--- src/rtl/adder_pkg.sv ---
// Shared types and defaults for the pipelined add/subtract unit.
//   op_e         : operation select carried with each operand beat
//   slice_count  : number of pipeline stages for a given width/slice
//   ADDER_W/ADDER_SLICE : default operand width and bits per stage
package adder_pkg;

  typedef enum logic {
    OP_ADD = 1'b0,
    OP_SUB = 1'b1
  } op_e;

  localparam int unsigned ADDER_W     = 32;
  localparam int unsigned ADDER_SLICE = 8;

  // Guarded so that a zero slice reaches the elaboration check instead of dividing by zero.
  function automatic int unsigned slice_count(int unsigned w, int unsigned slice);
    return (slice == 0) ? 1 : w / slice;
  endfunction

endpackage

--- src/rtl/pipelined_addsub_if.sv ---
// Operand/result stream bundle for pipelined_addsub.
//   in_*  : operand beat (valid/ready), operands A/B, carry-in, op
//   out_* : result beat (valid/ready), sum, carry-out, signed overflow
// Modports: master = upstream source + downstream sink, slave = the adder.
interface pipelined_addsub_if
  import adder_pkg::*;
#(
  parameter int unsigned W = ADDER_W
);

  logic         in_valid;
  logic         in_ready;
  logic [W-1:0] in_a;
  logic [W-1:0] in_b;
  logic         in_cin;
  op_e          in_op;
  logic         out_valid;
  logic         out_ready;
  logic [W-1:0] out_sum;
  logic         out_cout;
  logic         out_ovf;

  modport master (
    output in_valid, in_a, in_b, in_cin, in_op, out_ready,
    input  in_ready, out_valid, out_sum, out_cout, out_ovf
  );

  modport slave (
    input  in_valid, in_a, in_b, in_cin, in_op, out_ready,
    output in_ready, out_valid, out_sum, out_cout, out_ovf
  );

endinterface

--- src/rtl/carry_slice.sv ---
// Combinational SLICE-bit adder used once per pipeline stage.
//   a, b, cin : slice operands and incoming carry
//   sum       : slice sum
//   cout      : carry out of the slice MSB
//   c_msb     : carry into the slice MSB (for signed overflow)
module carry_slice #(
  parameter int unsigned SLICE = 8
) (
  input  logic [SLICE-1:0] a,
  input  logic [SLICE-1:0] b,
  input  logic             cin,
  output logic [SLICE-1:0] sum,
  output logic             cout,
  output logic             c_msb
);

  logic [SLICE:0] full;

  always_comb begin
    full  = {1'b0, a} + {1'b0, b} + {{SLICE{1'b0}}, cin};
    sum   = full[SLICE-1:0];
    cout  = full[SLICE];
    // Carry into the MSB recovered from the MSB's own sum bit.
    c_msb = a[SLICE-1] ^ b[SLICE-1] ^ sum[SLICE-1];
  end

endmodule

--- src/rtl/pipelined_addsub.sv ---
// Pipelined W-bit adder/subtractor: one SLICE-bit chunk per stage, carry
// registered between stages, latency W/SLICE, one beat per cycle.
//   clk, rst_n : clock, asynchronous active-low reset
//   io (slave) : in_valid/in_ready/in_a/in_b/in_cin/in_op operand stream,
//                out_valid/out_ready/out_sum/out_cout/out_ovf result stream
module pipelined_addsub
  import adder_pkg::*;
#(
  parameter int unsigned W     = ADDER_W,
  parameter int unsigned SLICE = ADDER_SLICE
) (
  input  logic              clk,
  input  logic              rst_n,
  pipelined_addsub_if.slave io
);

  localparam int unsigned STAGES = slice_count(W, SLICE);

  if (SLICE < 1) begin : g_bad_slice
    $error("pipelined_addsub: SLICE must be at least 1");
  end else if (W % SLICE != 0) begin : g_bad_width
    $error("pipelined_addsub: W must be a multiple of SLICE");
  end

  // Pipeline taps: index 0 is the accepted input, index k+1 is stage k's registers.
  logic         v_tap [STAGES+1];
  logic         c_tap [STAGES+1];
  logic [W-1:0] a_tap [STAGES+1];
  logic [W-1:0] b_tap [STAGES+1];
  logic [W-1:0] s_tap [STAGES+1];
  logic         msb_tap [STAGES];

  logic         adv;
  logic [W-1:0] b_in;
  logic         msb_q, msb_d;

  always_comb begin
    b_in = (io.in_op == OP_SUB) ? ~io.in_b : io.in_b;
  end

  assign v_tap[0] = io.in_valid;
  assign a_tap[0] = io.in_a;
  assign b_tap[0] = b_in;
  assign s_tap[0] = '0;
  assign c_tap[0] = io.in_cin;

  for (genvar k = 0; k < STAGES; k++) begin : g_stage
    logic             valid_q, valid_d;
    logic             c_q, c_d;
    logic [W-1:0]     a_q, a_d;
    logic [W-1:0]     b_q, b_d;
    logic [W-1:0]     sum_q, sum_d;
    logic [SLICE-1:0] slice_sum;
    logic             slice_cout;
    logic             slice_msb;

    carry_slice #(.SLICE(SLICE)) u_slice (
      .a     (a_tap[k][k*SLICE +: SLICE]),
      .b     (b_tap[k][k*SLICE +: SLICE]),
      .cin   (c_tap[k]),
      .sum   (slice_sum),
      .cout  (slice_cout),
      .c_msb (slice_msb)
    );

    // A and B' travel whole so later slices stay aligned with their beat;
    // finished lower sum slices are carried along in sum_q.
    always_comb begin
      valid_d = valid_q;
      c_d     = c_q;
      a_d     = a_q;
      b_d     = b_q;
      sum_d   = sum_q;
      if (adv) begin
        valid_d                    = v_tap[k];
        c_d                        = slice_cout;
        a_d                        = a_tap[k];
        b_d                        = b_tap[k];
        sum_d                      = s_tap[k];
        sum_d[k*SLICE +: SLICE]    = slice_sum;
      end
    end

    always_ff @(posedge clk or negedge rst_n) begin
      if (!rst_n) begin
        valid_q <= 1'b0;
        c_q     <= 1'b0;
        a_q     <= '0;
        b_q     <= '0;
        sum_q   <= '0;
      end else begin
        valid_q <= valid_d;
        c_q     <= c_d;
        a_q     <= a_d;
        b_q     <= b_d;
        sum_q   <= sum_d;
      end
    end

    assign v_tap[k+1]  = valid_q;
    assign c_tap[k+1]  = c_q;
    assign a_tap[k+1]  = a_q;
    assign b_tap[k+1]  = b_q;
    assign s_tap[k+1]  = sum_q;
    assign msb_tap[k]  = slice_msb;
  end

  // Whole pipeline advances together; a stalled output freezes every stage.
  always_comb begin
    adv   = !v_tap[STAGES] | io.out_ready;
    msb_d = adv ? msb_tap[STAGES-1] : msb_q;
  end

  always_ff @(posedge clk or negedge rst_n) begin
    if (!rst_n) begin
      msb_q <= 1'b0;
    end else begin
      msb_q <= msb_d;
    end
  end

  always_comb begin
    io.in_ready  = adv;
    io.out_valid = v_tap[STAGES];
    io.out_sum   = s_tap[STAGES];
    io.out_cout  = c_tap[STAGES];
    io.out_ovf   = c_tap[STAGES] ^ msb_q;
  end

endmodule

--- src/flat_wrapper.sv ---
// flat-port wrapper written by rule: the top's interface ports become plain ports
module pipelined_addsub_flat import adder_pkg::*;
#(
  parameter int unsigned W     = ADDER_W,
  parameter int unsigned SLICE = ADDER_SLICE
)
  (clk, rst_n, io_in_valid, io_in_a, io_in_b, io_in_cin, io_in_op, io_out_ready, io_in_ready, io_out_valid, io_out_sum, io_out_cout, io_out_ovf);
  pipelined_addsub_if #(.W(W)) io_i ();
  input  logic clk;
  input  logic rst_n;
  input wire logic [$bits(io_i.in_valid)-1:0] io_in_valid;
  input wire logic [$bits(io_i.in_a)-1:0] io_in_a;
  input wire logic [$bits(io_i.in_b)-1:0] io_in_b;
  input wire logic [$bits(io_i.in_cin)-1:0] io_in_cin;
  input wire logic [$bits(io_i.in_op)-1:0] io_in_op;
  input wire logic [$bits(io_i.out_ready)-1:0] io_out_ready;
  output wire logic [$bits(io_i.in_ready)-1:0] io_in_ready;
  output wire logic [$bits(io_i.out_valid)-1:0] io_out_valid;
  output wire logic [$bits(io_i.out_sum)-1:0] io_out_sum;
  output wire logic [$bits(io_i.out_cout)-1:0] io_out_cout;
  output wire logic [$bits(io_i.out_ovf)-1:0] io_out_ovf;
  assign io_i.in_valid = io_in_valid;
  assign io_i.in_a = io_in_a;
  assign io_i.in_b = io_in_b;
  assign io_i.in_cin = io_in_cin;
  assign io_i.in_op = io_in_op;
  assign io_i.out_ready = io_out_ready;
  assign io_in_ready = io_i.in_ready;
  assign io_out_valid = io_i.out_valid;
  assign io_out_sum = io_i.out_sum;
  assign io_out_cout = io_i.out_cout;
  assign io_out_ovf = io_i.out_ovf;
  pipelined_addsub #(.W(W), .SLICE(SLICE)) u_core (.clk(clk), .rst_n(rst_n), .io(io_i));
endmodule
--- config.mk ---
export PLATFORM = ihp-sg13g2
export DESIGN_NAME = pipelined_addsub_flat
export DESIGN_NICKNAME = d
export VERILOG_FILES = /design/src/rtl/adder_pkg.sv /design/src/rtl/pipelined_addsub_if.sv /design/src/rtl/carry_slice.sv /design/src/rtl/pipelined_addsub.sv /design/src/flat_wrapper.sv
export SDC_FILE = /design/constraint.sdc
export NUM_CORES = 1
export LEC_CHECK = 0
export BUFFER_PORTS_ARGS = -buffer_cell sg13g2_buf_2
export CORE_MARGIN = 20
export CORE_UTILIZATION = 63
export CTS_CLUSTER_SIZE = 8
export DETAILED_ROUTE_END_ITERATION = 10
export PLACE_DENSITY = 0.95
export SYNTH_ARGS = -nofsm -noshare
export SYNTH_HDL_FRONTEND = slang
export SYNTH_SLANG_ARGS = --single-unit
--- constraint.sdc ---
create_clock -name clk -period 3.55 [get_ports clk]
set_input_delay 0.1775 -clock clk [delete_from_list [all_inputs] [get_ports clk]]
set_output_delay 0.1775 -clock clk [all_outputs]
set_load 0.005 [all_outputs]
Yosys cells after proc, flatten, opt, wreduce, memory -nomap -nowiden
Cells that the tools add are included.
{"block": "word_totals", "in_bits": 70, "out_inout_bits": 36, "reg_bits": 281}
{"block": "classes", "muxes": 1, "add_sub_neg": 8, "reduce_logical": 1, "bitwise": 5}
{"op": "$add 8x8->9", "count": 4}
{"op": "$add 9x1->9", "count": 4}
{"op": "$mux 32", "count": 1}
{"op": "$not 32->32", "count": 1}
{"op": "$xor 1x1->1", "count": 3}
{"op": "$logic_not 1->1", "count": 1}
{"op": "$or 1x1->1", "count": 1}

Depth between registers and ports, before layout
{"block": "logic_depth", "word_depth": 4, "depth_mapped": 11, "depth_no_buf": 8}

By module
A second synthesis with hierarchy kept.
{"block": "hier_totals", "cells_unflattened": 657, "hier_area_um2": 16173.4}
{"module": "pipelined_addsub", "instances": 1, "cells_each": 429, "area_per_inst_um2": 13764.0}
{"module": "carry_slice", "instances": 4, "cells_each": 57, "area_per_inst_um2": 602.3}

Least setup slack after synthesis
Ideal clock, no wire load.
{"block": "synth_path", "path_kind": "input to register", "startpoint": "input io_in_a[1]", "endpoint": "register u_core.g_stage[0].sum_q[6]", "stages": 11, "path_slack_ns": 2.169, "required_time_ns": 3.414, "t_arrival_ns": 1.244, "setup_ns": 0.136, "path_buffers": 3, "path_cell_list": "buf_4 a21oi_1 a22oi_1 o21ai_1 buf_4 nor2_2 a221oi_1 buf_4 nand4_1 a221oi_1 a221oi_1"}
{"block": "synth_via", "elab_chain_len": 2}
{"item": "from (decl)", "line_no": "flat_wrapper.sv:12", "rtl": "input wire logic [$bits(io_i.in_a)-1:0] io_in_a;"}
{"item": "$add 8x8->9", "line_no": "carry_slice.sv:20", "rtl": "full = {1'b0, a} + {1'b0, b} + {{SLICE{1'b0}}, cin};"}
{"item": "$add 9x1->9", "line_no": "carry_slice.sv:20"}
{"item": "to (signal assigned)", "line_no": "pipelined_addsub.sv:96", "rtl": "sum_q <= sum_d;"}
{"item": "to (decl)", "line_no": "pipelined_addsub.sv:52", "rtl": "logic [W-1:0] sum_q, sum_d;"}
No other way between the ends.
A chain may end at the register's enable or synchronous reset.

Final worst setup path
{"block": "layout_path", "startpoint": "register u_core.g_stage[3].valid_q (netlist: u_core.io.out_valid)", "endpoint": "output io_in_ready"}
{"block": "layout_via", "elab_chain_len": 2}
{"item": "from (decl)", "line_no": "pipelined_addsub.sv:48", "rtl": "logic valid_q, valid_d;"}
{"item": "from (signal assigned)", "line_no": "pipelined_addsub.sv:92", "rtl": "valid_q <= valid_d;"}
{"item": "$logic_not 1->1", "line_no": "pipelined_addsub.sv:110", "rtl": "adv = !v_tap[STAGES] | io.out_ready;"}
{"item": "$or 1x1->1", "line_no": "pipelined_addsub.sv:110"}
{"item": "to (decl)", "line_no": "flat_wrapper.sv:17", "rtl": "output wire logic [$bits(io_i.in_ready)-1:0] io_in_ready;"}
No other way between the ends.

==> impl_metrics.csv <==
group,metric,value,unit
outcome,status,"complete, but fails checks",
outcome,violations,"max-fanout violations",
route,num_vias,6880,
synth,syn_avg_cell_area,19.57,sq um
sta,max_freq,544.1,MHz
clock_network,hold_buffers,33,
route,wl,30290,um
placement,preCtsSetupSlack,1.496,ns
clock_network,clk_latency,0.37,ns
floorplan,num_rows,42,
sta,fin_crit_sh,51.77,%
synth,synth.area.mux_share,12.66,%
synth,synth-compound-area-share,9.434,%
sta,maxSlewHeadroom,83.22,%
synth,seq_area_frac_synth,55.00,%
final_layout,nNetsFinal,1128,
final_layout,layout.area.seq,9063,sq um
placement,dp_hpwl,20860,um
global_routing,antenna_found_initial,0,
sta,grt_setup_unrepaired,"false",
placement,port_buffers,105,
critical_path,critical_path_peak_fanout,8,
global_routing,grt_max_degree,17,
clock_network,cts_max_level,5,
min_path,hold_end,"u_core.g_stage[0].b_q[30]",
final_layout,nFillCells,928,
sta,drv_fanout,1,
synth,synth_ff_type,"dfrbpq_1",
sta,worstMarginPinSlew,0.4207,ns
route,vias_per_cell,6.472,
route,wl_per_cell,28.49,um
synth,synth_comb_area_leader,"multiplexers",
synth,synth.distinct_cells,34,
global_routing,grt.total_usage,10.05,%
final_layout,antenna_cells,0,
floorplan,core,25600,sq um
synth,synth_cells,842,
global_routing,grt_pass1_wl,48100,um
min_path,worstHoldStart,"io_in_b[30]",
placement,place_congestion,0.5313,
min_path,hold_class,"in -> reg",
synth,synth-xor-area-share,7.752,%
job,maxCapViolCount,0,
power,leakagePower,0.5558,uW
critical_path,crit_required,3.37,ns
sta,fin_crit,1.838,ns
sta,hold_viol_final,0,
clock_network,cts_tree,"done",
floorplan,die_h,201.7,um
floorplan,die-area,40700,sq um
sta,final.setup.tns,0,ns
min_path,whs_path_depth,3,
floorplan,taps,0,
synth,ys_warn_count,1,
global_routing,grt_pass1_vias,6993,
route,drc,0,
final_layout,syn2layout_area_growth,19.09,%
route,drtAntennaViolNets,0,
floorplan,ios,106,
floorplan,die_w,201.7,um
synth,synth-seq-cells,185,
critical_path,worstRegToRegCells,8,
clock_network,postCtsSetupBuffers,0,
power,ir_drop,5.346,mV
global_routing,grt_overflow,0,
final_layout,multi_input_area,6786,sq um
clock_network,cts_max_path_buffers,3,
floorplan,initial_core_util,64.36,%
synth,synth.net_count,912,
clock_network,cts_made_buffers,49,
critical_path,critPathCaptureType,"output pin",
critical_path,crit_arrival,1.66,ns
synth,synth-simple-area-share,11.33,%
sta,finalSetupViolCount,0,
critical_path,reg2reg_from,"u_core.g_stage[2].c_q",
final_layout,drive_gt1_share,14.96,%
sta,fin_skew,0.007480,ns
synth,synth_area,16480,sq um
route,drt_iter0_drc,429,
clock_network,cts_sinks,185,
sta,worst_slack,1.712,ns
clock_network,root_buffer,"buf_8",
critical_path,timing.rr.end,"u_core.msb_q",
sta,slew_viol_final,0,
clock_network,cts_resized,0,
critical_path,r2r_slack,1.77,ns
clock_network,clkTransAtPathRegs,0.03,ns
route,drt_pass1_iterations,4,
critical_path,setup.worst_path.start_class,"register",
critical_path,crit_type,"reg -> out",
power,cellPowerDensity,437.0,nW/um^2
logic make-up after synthesis:
| family | Yosys count |
|---|---|
| AO/OA/AOI/OAI | 156 |
| XOR/XNOR | 88 |
| buffers and inverters | 80 |
| flip-flops | 185 |
| multiplexers | 115 |
| AND/OR/NAND/NOR | 218 |
worst max-delay path by stage:
stage                                    from                         end  slack [ns]  cells after the start
after floorplan                    io_in_a[1]  u_core.g_stage[0].sum_q[6]        2.17                     11
after global placement               io_in_op   u_core.g_stage[0].b_q[21]        1.60                      9
after CTS                 u_core.io.out_valid                 io_in_ready        1.68                      6
after global routing      u_core.io.out_valid                 io_in_ready        1.56                      6
final                     u_core.io.out_valid                 io_in_ready        1.71                      6
after detailed placement             io_in_op   u_core.g_stage[0].b_q[19]        1.50                      9
cell type report:
type / instances / area share [%]
sequential: 185 / 46.18
multi-input combinational: 577 / 34.58
timing repair buffer: 225 / 10.82
clock buffer: 49 / 7.665
inverter: 20 / 0.5640
clock inverter: 7 / 0.1942
critical path, stage by stage (launching register included):
cell      delay, ns
dfrbpq_1       0.19
nor2b_1        0.22
inv_1          0.16
buf_1          0.19
buf_1          0.21
buf_1          0.20
buf_2          0.12
routing by layer:
layer,GRT usage [%],vias to the layer above,wire length (um)
Metal1,-,3488,-
Metal2,28.05,3186,17370
Metal3,13.70,204,11680
Metal4,0.1506,2,1221
Metal5,0,-,16
sequential cells by signal, summed over array words and instances (netlist names):
register / count
u_core.g_stage.c_q: 3
u_core.io.out_valid: 1
u_core.msb_q: 1
u_core.g_stage.b_q: 48
u_core.g_stage.sum_q: 48
u_core.io.out_cout: 1
u_core.g_stage.valid_q: 3
u_core.g_stage.a_q: 48
u_core.io.out_sum: 32
placed cells by master, fill, tap and decap left out, drive strengths merged, types with 6 or more instances in the layout:
cell | synthesis | layout
a21o | 13 | 13
a21oi | 42 | 42
a221oi | 13 | 13
a22oi | 9 | 9
and2 | 12 | 12
and4 | 6 | 6
buf | 60 | 241
dfrbpq | 185 | 185
dlygate4sd3 | 0 | 33
inv | 20 | 27
mux2 | 115 | 115
nand2 | 84 | 84
nand2b | 14 | 14
nand3 | 11 | 11
nor2 | 42 | 42
nor2b | 9 | 9
nor3 | 9 | 9
nor4 | 7 | 7
o21ai | 79 | 79
or2 | 7 | 7
xnor2 | 68 | 68
xor2 | 20 | 20
metrics by stage:
stage | hold WS [ns] | util (%) | instance area (sq um) | cells | total power [uW]
CTS | 0.005337 | 76.64 | 19620 | 1063 | 8570
finish | 0.01761 | 76.64 | 19620 | 1063 | 8576
global placement | 0.2714 | 68.52 | 17540 | 974 | 6337
floorplan | 0.2621 | - | 16480 | 842 | 5867
detailed placement | 0.2755 | 68.52 | 17540 | 974 | 6487
global route | 0.008398 | 76.64 | 19620 | 1063 | 8964
cells in the mapped netlist (3+ instances only):
cell type | count | share of area [%]
a21o_1 | 13 | 1.0
a21oi_1 | 41 | 2.3
a221oi_1 | 13 | 1.1
a22oi_1 | 9 | 0.59
and2_1 | 12 | 0.66
and3_1 | 5 | 0.39
and4_1 | 6 | 0.53
buf_1 | 51 | 2.2
buf_2 | 4 | 0.22
buf_4 | 3 | 0.26
dfrbpq_1 | 185 | 55
inv_1 | 19 | 0.63
mux2_1 | 115 | 13
nand2_1 | 84 | 3.7
nand2b_1 | 14 | 0.77
nand3_1 | 11 | 0.61
nand4_1 | 5 | 0.33
nor2_1 | 41 | 1.8
nor2b_1 | 9 | 0.50
nor3_1 | 7 | 0.39
nor4_1 | 7 | 0.46
o21ai_1 | 79 | 4.3
or2_1 | 7 | 0.39
or3_1 | 5 | 0.39
xnor2_1 | 68 | 6.0
xor2_1 | 20 | 1.8
power by group:
group	internal, uW	total (uW)	switching (uW)
registers	4070	4520	448
clock network	1340	2000	660
logic	1090	2050	969
Power figures use the tool's default switching activity.
